The PDK used here is ASAP7 with modified .lib files: the timing, capacitance and power values were changed, while the .lef, .gds and wire RC files are unchanged. All results below are for the modified .lib, and differ from what the original PDK gives.

===== src/rtl/if_pkg.sv =====
`default_nettype none
// ============================================================================
// Package : if_pkg
// Shared defaults and the fetch-buffer entry layout for the fetch stage.
// Rev     : 1.0
// ============================================================================
package if_pkg;

    localparam int              c_XLEN     = 16;
    localparam int              c_ILEN     = 16;
    localparam logic [c_XLEN-1:0] c_RESET_PC = '0;

    typedef struct packed {
        logic [c_ILEN-1:0] instr;
        logic [c_XLEN-1:0] pc;
    } fetch_entry_t;

endpackage
`default_nettype wire


===== src/rtl/fetch_fifo.sv =====
`default_nettype none
// ============================================================================
// Module : fetch_fifo
// Synchronous FIFO with push/pop/flush and occupancy count; flush dominates.
// Rev    : 1.0
// ============================================================================
module fetch_fifo #(
    parameter int DEPTH = 4,
    parameter int WIDTH = 32,
    localparam int AW   = $clog2(DEPTH)
) (
    input  logic             clk,
    input  logic             rst,
    input  logic             i_push,
    input  logic             i_pop,
    input  logic             i_flush,
    input  logic [WIDTH-1:0] i_wdata,
    output logic [WIDTH-1:0] o_rdata,
    output logic [AW:0]      o_count,
    output logic             o_full,
    output logic             o_empty
);

    logic [WIDTH-1:0] r_mem [DEPTH];
    logic [AW-1:0]    r_wr_ptr;
    logic [AW-1:0]    r_rd_ptr;
    logic [AW:0]      r_count;
    logic             w_push;
    logic             w_pop;

    assign o_empty = (r_count == '0);
    assign o_full  = (r_count == (AW+1)'(DEPTH));
    assign o_count = r_count;
    assign o_rdata = r_mem[r_rd_ptr];

    // Guard against misuse: never pop empty, never push full without a pop.
    assign w_pop  = i_pop & ~o_empty;
    assign w_push = i_push & (~o_full | w_pop);

    always_ff @(posedge clk) begin
        if (rst) begin
            r_wr_ptr <= '0;
            r_rd_ptr <= '0;
            r_count  <= '0;
            for (int i = 0; i < DEPTH; i++) begin
                r_mem[i] <= '0;
            end
        end else if (i_flush) begin
            r_wr_ptr <= '0;
            r_rd_ptr <= '0;
            r_count  <= '0;
        end else begin
            if (w_push) begin
                r_mem[r_wr_ptr] <= i_wdata;
                r_wr_ptr        <= r_wr_ptr + AW'(1);
            end
            if (w_pop) begin
                r_rd_ptr <= r_rd_ptr + AW'(1);
            end
            r_count <= r_count + {{AW{1'b0}}, w_push} - {{AW{1'b0}}, w_pop};
        end
    end

endmodule
`default_nettype wire


===== src/rtl/if_fetch_queue.sv =====
`default_nettype none
// ============================================================================
// Module : if_fetch_queue
// Instruction fetch: PC register, 1-cycle imem request, buffered valid/ready
// hand-off to decode, with redirect flush of buffered and in-flight fetches.
// Rev    : 1.0
// ============================================================================
module if_fetch_queue
    import if_pkg::*;
#(
    parameter int              XLEN     = c_XLEN,
    parameter int              ILEN     = c_ILEN,
    parameter int              DEPTH    = 4,
    parameter logic [XLEN-1:0] RESET_PC = XLEN'(c_RESET_PC)
) (
    input  logic            clk,
    input  logic            rst,
    input  logic            redir_valid,
    input  logic            redir_abs,
    input  logic [XLEN-1:0] redir_base,
    input  logic [XLEN-1:0] redir_off,
    output logic            imem_en,
    output logic [XLEN-1:0] imem_addr,
    input  logic [ILEN-1:0] imem_rdata,
    output logic            dec_valid,
    input  logic            dec_ready,
    output logic [ILEN-1:0] dec_instr,
    output logic [XLEN-1:0] dec_pc,
    output logic [XLEN-1:0] dec_pc_next
);

    localparam int CW = $clog2(DEPTH) + 1;

    logic [XLEN-1:0]      r_pc;
    logic [XLEN-1:0]      r_req_pc;
    logic                 r_inflight;

    logic [XLEN-1:0]      w_target;
    logic [CW-1:0]        w_count;
    logic [CW-1:0]        w_occupancy;
    logic                 w_full;
    logic                 w_empty;
    logic                 w_issue;
    logic                 w_push;
    logic                 w_pop;
    logic [ILEN+XLEN-1:0] w_head;

    assign w_target = redir_abs ? redir_base : (redir_base + redir_off);

    // Space is reserved at issue time, so the in-flight slot counts as used.
    assign w_occupancy = w_count + {{(CW-1){1'b0}}, r_inflight};
    assign w_issue     = ~rst & ~redir_valid & ~w_full & (w_occupancy < CW'(DEPTH));

    // A response landing in a redirect cycle is killed rather than buffered.
    assign w_push = r_inflight & ~redir_valid & ~rst;
    assign w_pop  = dec_valid & dec_ready;

    assign imem_en     = w_issue;
    assign imem_addr   = r_pc;
    assign dec_valid   = ~w_empty & ~rst;
    assign dec_instr   = w_head[ILEN+XLEN-1:XLEN];
    assign dec_pc      = w_head[XLEN-1:0];
    assign dec_pc_next = dec_pc + XLEN'(1);

    always_ff @(posedge clk) begin
        if (rst) begin
            r_pc       <= RESET_PC;
            r_req_pc   <= '0;
            r_inflight <= 1'b0;
        end else if (redir_valid) begin
            r_pc       <= w_target;
            r_inflight <= 1'b0;
        end else if (w_issue) begin
            r_pc       <= r_pc + XLEN'(1);
            r_req_pc   <= r_pc;
            r_inflight <= 1'b1;
        end else begin
            r_inflight <= 1'b0;
        end
    end

    fetch_fifo #(
        .DEPTH (DEPTH),
        .WIDTH (ILEN + XLEN)
    ) u_fifo (
        .clk     (clk),
        .rst     (rst),
        .i_push  (w_push),
        .i_pop   (w_pop),
        .i_flush (redir_valid),
        .i_wdata ({imem_rdata, r_req_pc}),
        .o_rdata (w_head),
        .o_count (w_count),
        .o_full  (w_full),
        .o_empty (w_empty)
    );

endmodule
`default_nettype wire

===== config.mk =====
export PLATFORM = asap7
export DESIGN_NAME = if_fetch_queue
export DESIGN_NICKNAME = d
export VERILOG_FILES = /design/src/rtl/if_pkg.sv /design/src/rtl/fetch_fifo.sv /design/src/rtl/if_fetch_queue.sv
export SDC_FILE = /design/constraint.sdc
export NUM_CORES = 1
export LEC_CHECK = 0
export ABC_AREA = 1
export ABC_CLOCK_PERIOD_IN_PS = 2150
export BUFFER_PORTS_ARGS = -buffer_cell BUFx3_ASAP7_75t_R
export CAP_MARGIN = 20
export CORE_MARGIN = 1
export CORE_UTILIZATION = 65
export CORNER = WC
export CTS_CLUSTER_DIAMETER = 20
export DETAILED_ROUTE_END_ITERATION = 8
export GPL_ROUTABILITY_DRIVEN = 0
export PLACE_DENSITY = 0.89
export SLEW_MARGIN = 25
export SYNTH_ARGS = -nofsm -noshare
export SYNTH_HDL_FRONTEND = slang
export SYNTH_HIERARCHICAL = 1
export SYNTH_MINIMUM_KEEP_SIZE = 0
export SYNTH_SLANG_ARGS = --single-unit
export WC_NLDM_LIB_FILES = /design/modified/asap7sc7p5t_AO_RVT_SS_nldm_211120.lib /design/modified/asap7sc7p5t_INVBUF_RVT_SS_nldm_220122.lib /design/modified/asap7sc7p5t_OA_RVT_SS_nldm_211120.lib /design/modified/asap7sc7p5t_SIMPLE_RVT_SS_nldm_211120.lib /design/modified/asap7sc7p5t_SEQ_RVT_SS_nldm_220123.lib

===== constraint.sdc =====
# times in ps, capacitances in fF
create_clock -name clk -period 2150 [get_ports clk]
set_input_delay 215 -clock clk [delete_from_list [all_inputs] [get_ports clk]]
set_output_delay 215 -clock clk [all_outputs]
set_load 3 [all_outputs]

===== asap7_excerpts/config.mk =====
# From asap7/config.mk (excerpt)
# A value set with ?= is a default, which the design's own settings replace.
export DONT_USE_CELLS          = *x1p*_ASAP7* *xp*_ASAP7*
export DONT_USE_CELLS          += SDF* ICG*
export IO_PLACER_H             ?= M4
export IO_PLACER_V             ?= M5
export PLACE_DENSITY ?= 0.60
export MIN_ROUTING_LAYER       ?= M2
export MIN_CLK_ROUTING_LAYER   ?= M4
export MAX_ROUTING_LAYER       ?= M7

===== asap7_excerpts/tech.lef =====
# From asap7/lef/asap7_tech_1x_201209.lef (excerpt)
LAYER M2
  TYPE ROUTING ;
  DIRECTION HORIZONTAL ;
  WIDTH 0.018 ;
  PITCH 0.045 0.036 ;
END M2
LAYER M3
  TYPE ROUTING ;
  DIRECTION VERTICAL ;
  PITCH 0.036 ;
  WIDTH 0.018 ;
END M3
LAYER M4
  TYPE ROUTING ;
  DIRECTION HORIZONTAL ;
  PITCH 0.048 ;
  WIDTH 0.024 ;
END M4
LAYER M5
  TYPE ROUTING ;
  DIRECTION VERTICAL ;
  PITCH 0.048 ;
  WIDTH 0.024 ;
END M5
LAYER M6
  TYPE ROUTING ;
  DIRECTION HORIZONTAL ;
  PITCH 0.064 ;
  WIDTH 0.032 ;
END M6
LAYER M7
  TYPE ROUTING ;
  DIRECTION VERTICAL ;
  PITCH 0.064 ;
  WIDTH 0.032 ;
  TYPE ROUTING ;
  DIRECTION VERTICAL ;
END M7
# From asap7/lef/asap7sc7p5t_28_R_1x_220121a.lef (excerpt)
SITE asap7sc7p5t
  CLASS CORE ;
  SIZE 0.054 BY 0.270 ;
END asap7sc7p5t

===== asap7_excerpts/setRC.tcl =====
# From asap7/setRC.tcl (excerpt)
# kohm/um and fF/um, for estimates until the routed wires are extracted.
set_layer_rc -layer M2 -resistance 4.62311E-02 -capacitance 1.84542E-01
set_layer_rc -layer M3 -resistance 3.63251E-02 -capacitance 1.53955E-01
set_layer_rc -layer M4 -resistance 2.03083E-02 -capacitance 1.89434E-01
set_layer_rc -layer M5 -resistance 1.93005E-02 -capacitance 1.71593E-01
set_layer_rc -layer M6 -resistance 1.18619E-02 -capacitance 1.76146E-01
set_layer_rc -layer M7 -resistance 1.25311E-02 -capacitance 1.47030E-01
set_wire_rc -signal -resistance 3.23151E-02 -capacitance 1.73323E-01
set_wire_rc -clock -resistance 5.13971E-02 -capacitance 1.44549E-01

===== asap7_excerpts/modified/cells.lib =====
/* Modified .lib (not the original ASAP7 values) */
/* An excerpt, not the whole library; the values are the modified ones that the flow read. Cells:
   for some kinds of gate, the type with the most total area after synthesis (run 1). Some cells of
   the worst setup path after layout (run 1) are included. Delay tables are given for some arcs of
   that path, cut to the rows and columns near its slews and loads. Where several tables fit an
   arc's edges, the slowest sets its delay; tables that set no delay on this path are left out. The
   other tables are samples, cut to their first index points. Units and nominal conditions, the same
   in each file, are given once. Everything else is left out. */
/* /design/modified/asap7sc7p5t_AO_RVT_SS_nldm_211120.lib (modified) */
library (asap7sc7p5t_AO_RVT_SS_nldm_211120) {
  delay_model : table_lookup;
  capacitive_load_unit (1,ff);
  leakage_power_unit : "1pW";
  time_unit : "1ps";
  voltage_unit : "1V";
  nom_voltage : 0.63;
  lu_table_template (delay_template_7x7_x1) {
    variable_1 : input_net_transition;
    variable_2 : total_output_net_capacitance;
  }
  power_lut_template (power_template_7x7_x1) {
    variable_1 : input_transition_time;
    variable_2 : total_output_net_capacitance;
  }
  cell (AO21x1_ASAP7_75t_R) {
    area : 0.08748;
    leakage_power () {
      value : 702.051;
    }
    pin (Y) {
      direction : output;
      function : "(A1 * A2) + (B)";
      max_capacitance : 46.08;
      timing () {
        related_pin : "A1";
        timing_sense : positive_unate;
        timing_type : combinational;
        cell_fall (delay_template_7x7_x1) {
          index_1 ("20, 40");
          index_2 ("0.72, 1.44");
          values ( \
            "49.5686, 56.3064", \
            "58.3108, 65.0907" \
          );
        }
      }
      internal_power () {
        related_pin : "B";
        when : "(!A1 * !A2)";
        rise_power (power_template_7x7_x1) {
          index_1 ("5, 10");
          index_2 ("0.72, 1.44, 2.88");
          values ( \
            "0.108163, 0.111712, 0.114423", \
            "0.10503, 0.108716, 0.111684" \
          );
        }
      }
    }
    pin (A1) {
      direction : input;
      capacitance : 0.565957;
    }
    pin (A2) {
      direction : input;
      capacitance : 0.581077;
    }
    pin (B) {
      direction : input;
      capacitance : 0.582055;
    }
  }
}
/* /design/modified/asap7sc7p5t_INVBUF_RVT_SS_nldm_220122.lib (modified) */
library (asap7sc7p5t_INVBUF_RVT_SS_nldm_211120) {
  lu_table_template (delay_template_7x7_x1) {
    variable_1 : input_net_transition;
    variable_2 : total_output_net_capacitance;
  }
  cell (BUFx2_ASAP7_75t_R) {
    area : 0.0729;
    leakage_power () {
      value : 1546.44;
    }
    pin (Y) {
      direction : output;
      function : "A";
      max_capacitance : 92.16;
    }
    pin (A) {
      direction : input;
      capacitance : 0.55715;
    }
  }
  cell (BUFx6f_ASAP7_75t_R) {
    area : 0.1458;
    pin (Y) {
      direction : output;
      function : "A";
      max_capacitance : 184.32;
      timing () {
        related_pin : "A";
        timing_sense : positive_unate;
        timing_type : combinational;
        cell_fall (delay_template_7x7_x1) {
          index_1 ("40, 80, 160");
          index_2 ("5.76, 11.52");
          values ( \
            "48.0883, 54.996", \
            "60.8657, 68.1855", \
            "77.7781, 85.6068" \
          );
        }
      }
    }
    pin (A) {
      direction : input;
      capacitance : 1.23116;
    }
  }
  cell (INVx1_ASAP7_75t_R) {
    area : 0.04374;
    leakage_power () {
      value : 431.366;
    }
    pin (Y) {
      direction : output;
      function : "!A";
      max_capacitance : 46.08;
    }
    pin (A) {
      direction : input;
      capacitance : 0.596129;
    }
  }
  cell (INVx3_ASAP7_75t_R) {
    area : 0.0729;
    pin (Y) {
      direction : output;
      function : "!A";
      max_capacitance : 92.16;
      timing () {
        related_pin : "A";
        timing_sense : negative_unate;
        timing_type : combinational;
        cell_fall (delay_template_7x7_x1) {
          index_1 ("160, 320");
          index_2 ("23.04, 46.08");
          values ( \
            "106.01, 151.318", \
            "146.251, 208.922" \
          );
        }
      }
    }
    pin (A) {
      direction : input;
      capacitance : 1.69144;
    }
  }
}
/* /design/modified/asap7sc7p5t_OA_RVT_SS_nldm_211120.lib (modified) */
library (asap7sc7p5t_OA_RVT_SS_nldm_211120) {
  lu_table_template (delay_template_7x7_x1) {
    variable_1 : input_net_transition;
    variable_2 : total_output_net_capacitance;
  }
  power_lut_template (power_template_7x7_x1) {
    variable_1 : input_transition_time;
    variable_2 : total_output_net_capacitance;
  }
  cell (OAI21x1_ASAP7_75t_R) {
    area : 0.11664;
    leakage_power () {
      value : 935.513;
    }
    pin (Y) {
      direction : output;
      function : "(!A1 * !A2) + (!B)";
      max_capacitance : 46.08;
      timing () {
        related_pin : "A1";
        timing_sense : negative_unate;
        timing_type : combinational;
        cell_rise (delay_template_7x7_x1) {
          index_1 ("5, 10");
          index_2 ("0.72, 1.44");
          values ( \
            "15.4143, 20.1841", \
            "16.8534, 21.6004" \
          );
        }
      }
      internal_power () {
        related_pin : "B";
        when : "(!A1 * A2)";
        rise_power (power_template_7x7_x1) {
          index_1 ("5, 10, 20");
          index_2 ("0.72, 1.44, 2.88");
          values ( \
            "0.247297, 0.250391, 0.253107", \
            "0.242902, 0.245989, 0.250367", \
            "0.236974, 0.241133, 0.24405" \
          );
        }
      }
    }
    pin (A1) {
      direction : input;
      capacitance : 1.23389;
    }
    pin (A2) {
      direction : input;
      capacitance : 1.04924;
    }
    pin (B) {
      direction : input;
      capacitance : 1.40107;
    }
  }
}
/* /design/modified/asap7sc7p5t_SIMPLE_RVT_SS_nldm_211120.lib (modified) */
library (asap7sc7p5t_SIMPLE_RVT_SS_nldm_211120) {
  lu_table_template (delay_template_7x7_x1) {
    variable_1 : input_net_transition;
    variable_2 : total_output_net_capacitance;
  }
  cell (AND2x2_ASAP7_75t_R) {
    area : 0.08748;
    leakage_power () {
      value : 1761.6;
    }
    pin (Y) {
      direction : output;
      function : "(A * B)";
      max_capacitance : 92.16;
      timing () {
        related_pin : "A";
        timing_sense : positive_unate;
        timing_type : combinational;
        cell_rise (delay_template_7x7_x1) {
          index_1 ("5, 10, 20");
          index_2 ("1.44, 2.88");
          values ( \
            "40.2309, 48.2976", \
            "42.2582, 50.321", \
            "45.9826, 54.0202" \
          );
        }
      }
    }
    pin (A) {
      direction : input;
      capacitance : 0.366947;
    }
    pin (B) {
      direction : input;
      capacitance : 0.402118;
    }
  }
  cell (FAx1_ASAP7_75t_R) {
    area : 0.20412;
    leakage_power () {
      value : 1753.18;
    }
    pin (CON) {
      direction : output;
      function : "(!A * !B) + (!A * !CI) + (!B * !CI)";
      max_capacitance : 46.08;
      timing () {
        related_pin : "A";
        timing_sense : negative_unate;
        timing_type : combinational;
        cell_rise (delay_template_7x7_x1) {
          index_1 ("5, 10");
          index_2 ("0.72, 1.44, 2.88");
          values ( \
            "40.3435, 53.2498, 78.8455", \
            "42.7001, 55.6459, 81.3029" \
          );
        }
      }
    }
    pin (SN) {
      direction : output;
      function : "(A * B * !CI) + (A * !B * CI) + (!A * B * CI) + (!A * !B * !CI)";
      max_capacitance : 46.08;
    }
    pin (A) {
      direction : input;
      capacitance : 1.79912;
    }
    pin (B) {
      direction : input;
      capacitance : 1.96855;
    }
    pin (CI) {
      direction : input;
      capacitance : 1.49383;
    }
  }
  cell (NAND2x1_ASAP7_75t_R) {
    area : 0.08748;
    leakage_power () {
      value : 662.935;
    }
    pin (Y) {
      direction : output;
      function : "(!A) + (!B)";
      max_capacitance : 46.08;
      timing () {
        related_pin : "A";
        timing_sense : negative_unate;
        timing_type : combinational;
        cell_fall (delay_template_7x7_x1) {
          index_1 ("40, 80");
          index_2 ("0.72, 1.44, 2.88");
          values ( \
            "24.374, 29.8312, 39.5134", \
            "31.0232, 38.232, 50.1159" \
          );
        }
      }
    }
    pin (A) {
      direction : input;
      capacitance : 0.971144;
    }
    pin (B) {
      direction : input;
      capacitance : 0.970666;
    }
  }
  cell (NOR2x1_ASAP7_75t_R) {
    area : 0.08748;
    leakage_power () {
      value : 1082.02;
    }
    pin (Y) {
      direction : output;
      function : "(!A * !B)";
      max_capacitance : 46.08;
      timing () {
        related_pin : "B";
        timing_sense : negative_unate;
        timing_type : combinational;
        cell_rise (delay_template_7x7_x1) {
          index_1 ("20, 40, 80");
          index_2 ("0.72, 1.44, 2.88");
          values ( \
            "19.4863, 25.0716, 36.1329", \
            "24.182, 31.697, 43.6132", \
            "29.9912, 39.8753, 56.0052" \
          );
        }
      }
    }
    pin (A) {
      direction : input;
      capacitance : 0.808576;
    }
    pin (B) {
      direction : input;
      capacitance : 0.821862;
    }
  }
  cell (OR3x1_ASAP7_75t_R) {
    area : 0.08748;
    leakage_power () {
      value : 612.887;
    }
    pin (Y) {
      direction : output;
      function : "(A) + (B) + (C)";
      max_capacitance : 46.08;
      timing () {
        related_pin : "A";
        timing_sense : positive_unate;
        timing_type : combinational;
        cell_fall (delay_template_7x7_x1) {
          index_1 ("40, 80, 160");
          index_2 ("0.72, 1.44, 2.88");
          values ( \
            "45.8442, 51.0054, 59.4895", \
            "54.6961, 60.2924, 68.9686", \
            "67.0012, 72.571, 81.4921" \
          );
        }
      }
    }
    pin (A) {
      direction : input;
      capacitance : 0.576638;
    }
    pin (B) {
      direction : input;
      capacitance : 0.536448;
    }
    pin (C) {
      direction : input;
      capacitance : 0.536995;
    }
  }
  cell (XOR2x2_ASAP7_75t_R) {
    area : 0.16038;
    leakage_power () {
      value : 1481.19;
    }
    pin (Y) {
      direction : output;
      function : "(A * !B) + (!A * B)";
      max_capacitance : 92.16;
      timing () {
        related_pin : "A";
        timing_sense : negative_unate;
        timing_type : combinational;
        when : "B";
        cell_rise (delay_template_7x7_x1) {
          index_1 ("20, 40, 80");
          index_2 ("1.44, 2.88, 5.76");
          values ( \
            "55.1378, 61.4317, 72.2852", \
            "61.5819, 67.8679, 78.7184", \
            "70.9706, 77.252, 88.1462" \
          );
        }
      }
    }
    pin (A) {
      direction : input;
      capacitance : 0.79642;
    }
    pin (B) {
      direction : input;
      capacitance : 0.847087;
    }
  }
}
/* /design/modified/asap7sc7p5t_SEQ_RVT_SS_nldm_220123.lib (modified) */
library (asap7sc7p5t_SEQ_RVT_SS_nldm_220123) {
  lu_table_template (delay_template_7x7) {
    variable_1 : input_net_transition;
    variable_2 : total_output_net_capacitance;
  }
  power_lut_template (passive_power_template_7x1) {
    variable_1 : input_transition_time;
  }
  cell (DFFHQNx1_ASAP7_75t_R) {
    area : 0.2916;
    leakage_power () {
      value : 2613.04;
    }
    pin (QN) {
      direction : output;
      function : "IQN";
      max_capacitance : 46.08;
    }
    pin (CLK) {
      direction : input;
      capacitance : 0.477903;
      internal_power () {
        when : "(!D * !QN)";
        fall_power (passive_power_template_7x1) {
          index_1 ("5, 10");
          values ( \
            "0.532536, 0.530055" \
          );
        }
      }
    }
    pin (D) {
      direction : input;
      capacitance : 0.561457;
    }
    ff (IQN,IQNN) {
      clocked_on : "CLK";
      next_state : "!D";
    }
  }
  cell (DFFHQNx3_ASAP7_75t_R) {
    area : 0.32076;
    pin (QN) {
      direction : output;
      function : "IQN";
      max_capacitance : 92.16;
      timing () {
        related_pin : "CLK";
        timing_sense : non_unate;
        timing_type : rising_edge;
        cell_rise (delay_template_7x7) {
          index_1 ("10, 20, 40");
          index_2 ("23.04, 46.08");
          values ( \
            "168.872, 225.61", \
            "172.897, 229.637", \
            "180.313, 237.052" \
          );
        }
      }
    }
    pin (CLK) {
      direction : input;
      capacitance : 0.478797;
    }
    pin (D) {
      direction : input;
      capacitance : 0.561793;
    }
    ff (IQN,IQNN) {
      clocked_on : "CLK";
      next_state : "!D";
    }
  }
}

(results with the modified .lib)
; The excerpt's cells in the synthesized netlist (run 1)
[synth_cell_usage]
columns = cell_type, n, total_area_um2
row1 = DFFHQNx1, 170, 49.572
row2 = OAI21x1, 201, 23.445
row3 = AO21x1, 151, 13.209
row4 = OR3x1, 85, 7.436
row5 = NAND2x1, 84, 7.348
row6 = XOR2x2, 41, 6.576
row7 = INVx1, 145, 6.342
row8 = BUFx2, 64, 4.666
row9 = NOR2x1, 41, 3.587
row10 = BUFx6f, 8, 1.166
row11 = AND2x2, 11, 0.962
row12 = FAx1, 2, 0.408
row13 = INVx3, 2, 0.146
row14 = other types (24), 215, 26.215
row15 = all cells, 1220, 151.078

; Slew, load and delay along the final worst setup path (run 1)
; Loads are pin plus wire capacitance. Wire resistance can move a delay away from a plain table lookup.
[layout_path_start]
path_kind = register -> output
launch_clock_arrival_ps = 166.4
[layout_arcs]
columns = cell_type, arc, edge_in_out, input_wire_delay_ps, input_slew_ps, load_cap_fF, cell_delay_ps, t_out_ps
row1 = DFFHQNx3, CLK to QN, rise to rise, 0.0, 33.5, 27.60, 183.7, 350.2
row2 = INVx3, A to Y, rise to fall, 7.2, 185.5, 24.28, 113.1, 470.5
row3 = BUFx2, A to Y, fall to fall, 6.6, 136.9, 10.42, 106.0, 583.1
row4 = BUFx6f, A to Y, fall to fall, 1.3, 81.0, 9.79, 65.2, 649.6
row5 = AO21x1, A1 to Y, fall to fall, 3.1, 35.7, 0.65, 55.8, 708.4
row6 = AO21x1, B to Y, fall to fall, 0.0, 24.5, 1.06, 55.6, 764.1
row7 = NAND2x1, B to Y, fall to rise, 0.1, 32.8, 3.28, 52.0, 816.1
row8 = NAND2x1, A to Y, rise to fall, 0.4, 78.9, 1.80, 40.9, 857.4
row9 = NOR2x1, B to Y, fall to rise, 0.2, 45.9, 1.88, 36.6, 894.2
row10 = NAND2x1, B to Y, rise to fall, 0.2, 48.2, 3.41, 46.4, 940.8
row11 = OR4x1, A to Y, fall to fall, 0.6, 58.5, 3.42, 76.5, 1017.9
row12 = OR4x1, A to Y, fall to fall, 0.2, 48.1, 7.55, 93.7, 1111.9
row13 = OR3x1, A to Y, fall to fall, 2.6, 89.9, 1.32, 60.9, 1175.4
row14 = XOR2x2, A to Y, fall to rise, 0.1, 25.2, 1.16, 55.6, 1231.0
row15 = INVx2, A to Y, rise to fall, 0.0, 20.0, 0.67, 11.4, 1242.5
row16 = BUFx3, A to Y, fall to fall, 0.0, 9.5, 3.14, 37.0, 1279.5
[layout_path_end]
arrival_time_ps = 1279.8
required_time_ps = 1935.0
slack_ps = 655.2

(results with the modified .lib)
==> results of run 1 <==
==> kinds of logic (layout without fill, tap and decap cells) <==
family | count (synthesis) | in the layout | share of synthesized area (%)
AOI/OAI and AO/OA | 404 | 404 | 28.23
xor gates and xnor gates | 56 | 56 | 5.954
adders and majority gates | 3 | 3 | 0.3571
buffers and inverters | 243 | 351 | 9.738
DFF | 170 | 170 | 32.81
and+or+nand+nor | 344 | 344 | 22.91
==> registers in the layout, indices dropped and copies added (netlist names), named ones only <==
register / count
u_fifo/r_rd_ptr: 2
u_fifo/o_count: 3
r_req_pc: 16
imem_addr: 16
u_fifo/r_wr_ptr: 2
u_fifo/r_mem: 128
r_inflight: 1
==> power by group <==
| part | internal (µW) | switching [µW] | total, µW | leakage [µW] |
|---|---|---|---|---|
| combinational | 12.5 | 17.0 | 30.5 | 1.03 |
| clock | 41.2 | 30.4 | 71.6 | 0.0926 |
| sequential | 88.7 | 1.15 | 90.2 | 0.363 |
==> critical path, cell delays in order (launching register included) <==
cell	delay [ps]
DFFHQNx3	184
INVx3	113
BUFx2	106
BUFx6f	65
AO21x1	56
AO21x1	56
NAND2x1	52
NAND2x1	41
NOR2x1	37
NAND2x1	46
OR4x1	77
OR4x1	94
OR3x1	61
XOR2x2	56
INVx2	11
BUFx3	37
==> per-stage QoR <==
stage / instance area (µm²) / hold WS, ps / util, % / total power (µW) / std cells
finish: 168.2 / 84.80 / 73.33 / 192.4 / 1440
global route: 168.2 / 86.52 / 73.33 / 196.2 / 1440
CTS: 166.8 / 85.47 / 72.69 / 192.2 / 1430
detailed placement: 161.0 / 85.39 / 70.19 / 123.7 / 1398
global placement: 158.5 / 84.52 / 69.08 / 122.6 / 1380
floorplan: 151.1 / 83.06 / - / 117.6 / 1220
==> path summary, 6_finish.rpt <==
kind              cells past startpoint                  to  slack, ps
setup / recovery                     15     dec_pc_next[12]        655
hold / removal                        1  u_fifo/r_mem[2][1]         85
setup reg to reg                     15  u_fifo/r_mem[0][6]       1115
hold reg to reg                       1  u_fifo/r_mem[2][1]         85
==> layout by cell type, fill, tap and decap left out, types with 15 or more instances in the layout <==
master	Yosys	layout
INVx1	145	141
BUFx10	0	19
NAND3x1	33	33
BUFx6f	8	25
OA21x2	15	15
NOR2x1	41	41
XOR2x2	41	41
NAND2x1	84	84
OA211x2	15	15
AOI21x1	19	19
OR3x1	85	85
OR4x1	70	70
OAI21x1	201	201
AO21x1	151	151
BUFx3	12	126
DFFHQNx1	170	167
==> final cells by class <==
| class | count | area [µm²] |
|---|---|---|
| fillers | 1105 | 61.19 |
| inverters | 154 | 7.057 |
| repair buffers | 165 | 15.73 |
| flip-flops and latches | 170 | 49.64 |
| clock buffers | 25 | 5.016 |
| well taps | 112 | 3.266 |
| multi-input cells | 807 | 86.79 |
| clock inverters | 7 | 0.7290 |
==> metal layers <==
layer / part of all wire [%] / vias up
M1: - / 4307
M5: 2.0 / 2
M3: 53 / 805
M2: 34 / 5891
M6: 0.098 / 0
M7: 0 / -
M4: 11 / 87
==> reports/metrics.cfg, run 1 <==
[timing]
final-hold-violation-count = 0
worstMarginPinSlew_ps = 245.4
slew_violations = 0
final.setup.tns_ps = 0
rsz0062_at_grt = false
fin_crit_sh_pct = 69.53
slew_headroom_pct = 23.32
min_period_ps = 1495
setup_viol = 0
worst_slack_ps = 655.2
max_freq_ghz = 0.6690
fin_worst_skew_ps = 12.86

[yosys]
ys_warn_count = 33
synth_common_cells = OAI21x1, DFFHQNx1, AO21x1
synth_top_area_share_pct = 32.81
post-synth-top-count-cell = OAI21x1
ys_async_sr_fraction_pct = 0
netlist_instances = 1220
synth.largest_area_cell = DFFHQNx1
synth_cell_type_count = 37
yosys-top-cells-area = DFFHQNx1, OAI21x1, AO21x1, OR3x1, NAND2x1
avgSynthCellArea_um2 = 0.1238
synthFlopType = DFFHQNx1
syn-num-nets = 1275
ys_ff_latch = 170
netlist_area_um2 = 151.1
synth-seq-area-share_pct = 32.81

[global_route]
grt.total_usage_pct = 12.35
busiest_layer = M2
grt_use_m2_pct = 27.30
grt-ovfl-total = 0
gr-usage-m3_pct = 26.76
grt_pass1_wl_mm = 4.893
grt_pass1_vias = 10260
grt_use_m4_pct = 3.098
grt_max_degree = 68

[pwr]
peakVddDrop_v = 0.0005859
powerDensity_nw_per_um2 = 1143
power_leakage_uw = 1.487

[setup_path]
path_class = register to output pin
end_kind = output pin
cp_data_arrival_time_ps = 1280
crit_fanout = 35
cp.required_ps = 1935
worst_setup_path_start_kind = register
r2r_start = u_fifo/o_count[1]

[routing]
drtIter0Drc = 276
dr.pass1.iters = 4
wl_m2_mm = 1.040
vias_per_cell = 7.703
m3WireLength_mm = 1.618
wire_per_inst_um = 2.121
drc = 0
postRouteAntennaNets = 0
route.m4.wl_um = 330
wl_mm = 3.054
vias = 11090

[clock_network]
cts_tree = built
cts_max_level = 4
cts_buffers = 17
cts_root_buf = BUFx4
cts_setup_buffers = 0
cts.repair.resized = 0
clock_sinks = 170
cts.clk_slew.worst_paths_ps = 34
hold_buffers = 0
cts_buffer_depth = 2
clk_latency_ps = 167

[floorplanning]
start_util_pct = 65.85
io_pins = 119
die_y_um = 17.25
die_area_um2 = 297.4
die_w_um = 17.25
core_area_um2 = 229.4
std_cell_rows = 56

[cells_and_area]
drive_above_1_share_pct = 24.17
fin_nets = 1370
syn_to_final_growth_pct = 11.36
antennaDiodeCount = 0

[hold_path]
hold_path_class = register to register
hp-start = u_fifo/r_mem[2][1]

[outcome]
status = completed

[place]
portBuffers = 118
dp_hpwl_mm = 2.186
place_ws_ps = 829.2

[flow_run]
maxCapViolCount = 0

Power figures use the tool's default switching activity.
==> run 2, diff against run 1 <==
--- a/config.mk
+++ b/config.mk
@@ -6,16 +6,16 @@
 export NUM_CORES = 1
 export LEC_CHECK = 0
 export ABC_AREA = 1
-export ABC_CLOCK_PERIOD_IN_PS = 2150
+export ABC_CLOCK_PERIOD_IN_PS = 1260
 export BUFFER_PORTS_ARGS = -buffer_cell BUFx3_ASAP7_75t_R
 export CAP_MARGIN = 20
 export CORE_MARGIN = 1
-export CORE_UTILIZATION = 65
+export CORE_UTILIZATION = 54
 export CORNER = WC
 export CTS_CLUSTER_DIAMETER = 20
 export DETAILED_ROUTE_END_ITERATION = 8
 export GPL_ROUTABILITY_DRIVEN = 0
-export PLACE_DENSITY = 0.89
+export PLACE_DENSITY = 0.8
 export SLEW_MARGIN = 25
 export SYNTH_ARGS = -nofsm -noshare
 export SYNTH_HDL_FRONTEND = slang
==> constraint.sdc (replaced) <==
# times in ps, capacitances in fF
create_clock -name clk -period 1260 [get_ports clk]
set_input_delay 126 -clock clk [delete_from_list [all_inputs] [get_ports clk]]
set_output_delay 126 -clock clk [all_outputs]
set_load 3 [all_outputs]
(results with the modified .lib)
==> run 2 against run 1 <==
  * Sequential cell count did not move
  * Hold slack got worse by 70 ps
  * Utilization fell by 12 points
  * Critical path depth fell by 2
  * Clock power rose by 66%
  * Cell area fell by 0.50%
  * First-iteration DRC count fell by 32%
  * Sequential share of layout area rose by 0.15 points
  * Register-to-register slack got worse by 720 ps
  * Non-clock buffer count fell by 8
==> reports/metrics.cfg, run 2 (same netlist as run 1, synthesis figures left out) <==
[pwr]
powerDensity_nw_per_um2 = 1929  ; +69%
power_leakage_uw = 1.460  ; -1.8%
peakVddDrop_v = 0.001300  ; +120%

[cells_and_area]
fillers = 1385  ; +25%
syn_to_final_growth_pct = 10.80
antennaDiodeCount = 0  ; unchanged
top_register = u_fifo/r_mem
largest_register_ffs = 128  ; unchanged
layout.cells.non_filler = 1442  ; +0.14%
fin_nets = 1362  ; -0.58%
final_common_cell = OAI21x1
drive_above_1_share_pct = 23.64  ; -0.54 points
layout.cells.most_common_list = OAI21x1, DFFHQNx1, AO21x1

[routing]
vias = 10780  ; -2.8%
m3WireLength_mm = 1.572  ; -2.8%
wl_mm = 3.050  ; -0.13%
wire_per_inst_um = 2.115  ; -0.27%
drtIter0Drc = 187  ; -32%
postRouteAntennaNets = 0  ; unchanged
wl_m2_mm = 1.111  ; +6.8%
drc = 0  ; unchanged
top_layer_used = M5
route.m4.wl_um = 309  ; -6.4%
vias_per_cell = 7.475  ; -3.0%
dr.pass1.iters = 4  ; unchanged

[timing]
final-hold-violation-count = 0  ; unchanged
worstMarginPinSlew_ps = 228.5  ; -16.86 ps
max_freq_ghz = 0.8430
rsz0062_at_grt = false
whs_ps = 14.52  ; -70.28 ps
slew_violations = 0  ; unchanged
fin_crit_sh_pct = 94.15
fin_worst_skew_ps = 13.38  ; +0.5211 ps
final.setup.tns_ps = 0  ; unchanged
setup_viol = 0  ; unchanged
min_period_ps = 1186
slew_headroom_pct = 28.59  ; +5.3 points
worst_slack_ps = 73.71  ; -581.5 ps

[place]
place_ws_ps = 221.2  ; -608.0 ps
portBuffers = 118  ; unchanged
place_inst = 1400  ; +0.14%
dp_hpwl_mm = 2.153  ; -1.5%

[clock_network]
cts_setup_buffers = 0  ; unchanged
cts_buffer_depth = 2  ; unchanged
cts.clk_slew.worst_paths_ps = 33  ; about the same
cts.repair.resized = 0  ; unchanged
cts_tree = built
cts_root_buf = BUFx4
cts_buffers = 17  ; unchanged
clock_sinks = 170  ; unchanged
cts_max_level = 4  ; unchanged
clk_latency_ps = 167  ; about the same
hold_buffers = 0  ; unchanged

[global_route]
grt-ovfl-total = 0  ; unchanged
grt.total_usage_pct = 10.70  ; -1.7 points
grt_pass1_vias = 10110  ; -1.5%
grt_max_degree = 63  ; -7.4%
grt_pass1_wl_mm = 4.905  ; +0.25%

[floorplanning]
start_util_pct = 54.97  ; -11 points
std_cell_rows = 61  ; +8.9%
die_y_um = 18.73  ; +8.6%
die_area_um2 = 350.7  ; +18%
core_area_um2 = 274.8  ; +20%
die_w_um = 18.73  ; +8.6%
io_pins = 119  ; unchanged

[setup_path]
path_class = register to output pin
crit_fanout = 23  ; -34%
end_kind = output pin
worst_setup_path_start_kind = register
cp_data_arrival_time_ps = 1060  ; -220 ps
cp.required_ps = 1134  ; -801 ps

[hold_path]
hold_path_class = input pin to register

[flow_run]
maxCapViolCount = 0  ; unchanged

[outcome]
status = completed

-- run 2: changes by cell type in the layout (fill, tap and decap cells not counted), sizes merged --
cell  previous run  this run
BUF            190       180
INV            161       163
-- run 2: per-layer routing --
layer	GRT usage [%]	vias to the layer above
M5	1.961	0
M4	2.878	62
M1	-	4291
M3	22.97	629
M2	24.05	5797
M6	0	0
M7	0	-
-- run 2: final timing paths --
| kind | from | endpoint | slack (ps) | cells after the start |
|---|---|---|---|---|
| max | register | dec_pc_next[12] | 74 | 13 |
| max reg2reg | u_fifo/o_count[1] | u_fifo/r_mem[0][20] | 392 | 11 |
| min | imem_rdata[2] | u_fifo/r_mem[0][18] | 15 | 3 |
| min reg2reg | u_fifo/r_mem[1][26] | u_fifo/r_mem[1][26] | 85 | 1 |
-- run 2: stage by stage --
step	utilization [%]	cell area (µm²)	power, µW
after floorplan	-	151.1	199.9
after global placement	57.83	158.9	208.6
after detailed placement	58.37	160.4	209.7
after CTS	60.39	166.0	322.7
after global routing	60.91	167.4	329.5
final	60.91	167.4	322.9
-- run 2: final cells by class --
| cell class | instances | area (µm²) | area share [%] |
|---|---|---|---|
| repair buffers | 157 | 14.81 | 8.849 |
| clock buffers | 23 | 4.709 | 2.813 |
| multi-input cells | 807 | 86.79 | 51.85 |
| flip-flops and latches | 170 | 49.64 | 29.66 |
| clock inverters | 9 | 0.8311 | 0.4965 |
| inverters | 154 | 7.042 | 4.207 |
| well taps | 122 | 3.558 | 2.125 |
-- run 2: worst max-delay path, stage by stage (launching register included) --
cell      delay (ps)
DFFHQNx3         162
INVx3             79
AO21x1            76
AO21x1            57
NAND2x1           52
NAND2x1           41
NOR2x1            36
NAND2x1           48
OR4x1             77
OR4x1             94
OR3x1             61
XOR2x2            56
INVx2             12
BUFx3             37
-- run 2: report_power, final --
group          internal (µW)  switching (µW)
logic                   20.9            28.7
registers                151            1.93
clock network           66.5            52.0
total                    239            82.7
==> run 3, diff against run 2 <==
--- a/config.mk
+++ b/config.mk
@@ -5,7 +5,6 @@
 export SDC_FILE = /design/constraint.sdc
 export NUM_CORES = 1
 export LEC_CHECK = 0
-export ABC_AREA = 1
 export ABC_CLOCK_PERIOD_IN_PS = 1260
 export BUFFER_PORTS_ARGS = -buffer_cell BUFx3_ASAP7_75t_R
 export CAP_MARGIN = 20
(results with the modified .lib)
==> run 3 against run 2 <==
  * Critical path depth shrank 2
  * Sequential share of layout area rose by 0.63 points
  * Cell count is 2.1% lower
  * Register-to-register slack worse by 4 ps
  * Area after synthesis fell by 2.6%
  * Combinational power is 23% lower
  * Clock skew shrank 1.7 ps
  * Clock power rose by 7%
  * Fmax fell by 1.4%
  * Power fell by 1.2%
==> reports/metrics.cfg, run 3 <==
[timing]
fin_worst_skew_ps = 11.67  ; -1.707 ps
worstMarginPinSlew_ps = 232.5  ; +3.931 ps
slew_headroom_pct = 27.36  ; -1.2 points
min_period_ps = 1204  ; +17.26 ps
final.setup.tns_ps = 0  ; unchanged
fin_crit_sh_pct = 95.52  ; +1.4 points
slew_violations = 0  ; unchanged
rsz0062_at_grt = false
final-hold-violation-count = 0  ; unchanged
max_freq_ghz = 0.8309  ; -1.4%
setup_viol = 0  ; unchanged

[cells_and_area]
layout.cells.most_common_list = NOR2x1, DFFHQNx1, BUFx3
fillers = 1401  ; +1.2%
largest_register_ffs = 128  ; unchanged
antennaDiodeCount = 0  ; unchanged
fin_nets = 1334  ; -2.1%
layout.cells.non_filler = 1412  ; -2.1%
drive_above_1_share_pct = 37.15  ; +14 points
seqCellArea_um2 = 49.62  ; about the same
syn_to_final_growth_pct = 11.32
top_register = u_fifo/r_mem
multi_input_area_um2 = 85.37  ; -1.6%
final_area_um2 = 163.8  ; -2.2%

[pwr]
power_leakage_uw = 1.568  ; +7.4%
power.total_uw = 318.9  ; -1.2%
powerDensity_nw_per_um2 = 1947  ; +0.95%
peakVddDrop_v = 0.001140  ; -12%

[yosys]
netlist_area_um2 = 147.1  ; -2.6%
ys_warn_count = 33  ; unchanged
ys_ff_latch = 170  ; unchanged
synthFlopType = DFFHQNx1
synth_cell_type_count = 45  ; +22%
post-synth-top-count-cell = DFFHQNx1
synth_top_area_share_pct = 33.69  ; +0.88 points
avgSynthCellArea_um2 = 0.1224  ; -1.1%
synth.largest_area_cell = DFFHQNx1
syn-num-nets = 1257  ; -1.4%
synth_common_cells = DFFHQNx1, NOR2x1, INVx1
netlist_instances = 1202  ; -1.5%
yosys-top-cells-area = DFFHQNx1, NOR2x1, AND3x1, AO21x2, OA211x2
ys_async_sr_fraction_pct = 0  ; unchanged
synth-seq-area-share_pct = 33.69  ; +0.88 points

[floorplanning]
start_util_pct = 55.15  ; +0.17 points
io_pins = 119  ; unchanged
die_area_um2 = 342.5  ; -2.3%
core_area_um2 = 266.8  ; -2.9%
die_y_um = 18.51  ; -1.2%
std_cell_rows = 60  ; -1.6%
die_w_um = 18.51  ; -1.2%

[clock_network]
clock_sinks = 170  ; unchanged
cts.clk_slew.worst_paths_ps = 35  ; +2 ps
cts_tree = built
hold_buffers = 0  ; unchanged
cts.repair.resized = 0  ; unchanged
cts_root_buf = BUFx4
cts_max_level = 4  ; unchanged
clk_latency_ps = 167  ; about the same
cts_buffers = 17  ; unchanged
cts_setup_buffers = 0  ; unchanged
cts_buffer_depth = 2  ; unchanged

[setup_path]
crit_fanout = 29  ; +26%
cp.required_ps = 1134  ; about the same
worst_setup_path_start_kind = register
cp_data_arrival_time_ps = 1078  ; +17 ps
path_class = register to output pin
end_kind = output pin
r2r_start = u_fifo/o_count[1]

[routing]
drc = 0  ; unchanged
wire_per_inst_um = 2.085  ; -1.4%
postRouteAntennaNets = 0  ; unchanged
wl_m2_mm = 1.069  ; -3.8%
vias_per_cell = 7.401  ; -0.99%
dr.pass1.iters = 4  ; unchanged
vias = 10450  ; -3.1%
route.m4.wl_um = 289  ; -6.5%
m3WireLength_mm = 1.526  ; -2.9%
drtIter0Drc = 242  ; +29%
wl_mm = 2.944  ; -3.5%

[place]
portBuffers = 118  ; unchanged
placed_area_um2 = 156.5  ; -2.4%
place_inst = 1376  ; -1.7%
dp_hpwl_mm = 1.969  ; -8.5%

[global_route]
grt-ovfl-total = 0  ; unchanged
grt_pass1_wl_mm = 4.685  ; -4.5%
grt_pass1_vias = 9744  ; -3.6%
grt.total_usage_pct = 10.27  ; -0.42 points
grt_max_degree = 80  ; +27%

[hold_path]
hold_path_class = input pin to register
hp-start = imem_rdata[2]

[outcome]
status = completed

[flow_run]
maxCapViolCount = 0  ; unchanged

==> run 3: changes by cell type after synthesis, moves of 25 or more <==
cell	change
OAI21x1	-190
NOR2x1	+127
AND3x1	+101
AO21x2	+91
AO21x1	-67
OR3x1	-66
OR4x1	-66
OA211x2	+51
AO32x1	+36
NAND3x1	-30
INVx1	-26
AND2x2	+25
NAND2x1	-25
==> run 3: layout make-up <==
type                       instances  share of cell area (%)
multi-input combinational        827                   52.12
sequential                       170                   30.29
timing repair buffer             144                   8.332
inverter                         119                   3.205
clock buffer                      24                   3.142
tap                              120                   2.136
clock inverter                     8                  0.7744
==> run 3: power breakdown <==
| group | leakage [µW] | total [µW] | switching, µW | internal [µW] |
|---|---|---|---|---|
| logic | 1.11 | 38.9 | 18.8 | 19.1 |
| registers | 0.362 | 153 | 1.78 | 151 |
| clock network | 0.0973 | 127 | 54.5 | 72.2 |
==> run 3: through the flow <==
| step | hold WS (ps) | worst slack (ps) | utilization, % |
|---|---|---|---|
| after floorplan | 116.4 | 263.1 | - |
| after global placement | 120.1 | 202.3 | 58.31 |
| after detailed placement | 121.9 | 239.4 | 58.67 |
| after CTS | 12.65 | 56.17 | 61.07 |
| after global routing | 6.865 | 16.60 | 61.39 |
| final | 16.20 | 56.45 | 61.39 |
==> run 3: cell families after synthesis <==
family                   Yosys count  synth area share, %
flip-flops                       170                33.69
AND/OR/NAND/NOR                  436                27.02
buffers and inverters            205                8.294
XOR/XNOR                          59                6.500
adder cells (fa/ha/maj)           12                1.169
AO/OA/AOI/OAI                    320                23.33
==> run 3: per-layer routing <==
| layer | part of all wire [%] | vias up | GRT usage (%) |
|---|---|---|---|
| M6 | 0 | 0 | 0 |
| M5 | 2.0 | 2 | 2.066 |
| M2 | 36 | 5586 | 22.76 |
| M3 | 52 | 583 | 22.09 |
| M7 | 0 | - | 0 |
| M4 | 9.8 | 65 | 2.830 |
| M1 | - | 4214 | - |
==> run 3: critical path: stages, from the launching register on <==
cell and delay [ps]:
DFFHQNx3 192, NAND2x1 47, OA211x2 48, AO21x1 78, AND5x2 109, AND3x2 87, AND5x2 104, AND3x2 79
AND2x4 53, NAND2x1 24, XNOR2x1 39, BUFx3 43
==> run 3: path summary, 6_finish.rpt <==
path | slack, ps | to | depth (start not counted)
max | 56 | dec_pc_next[15] | 11
min | 16 | u_fifo/r_mem[3][18] | 2
max reg2reg | 388 | u_fifo/r_mem[0][10] | 8
min reg2reg | 121 | register | 2
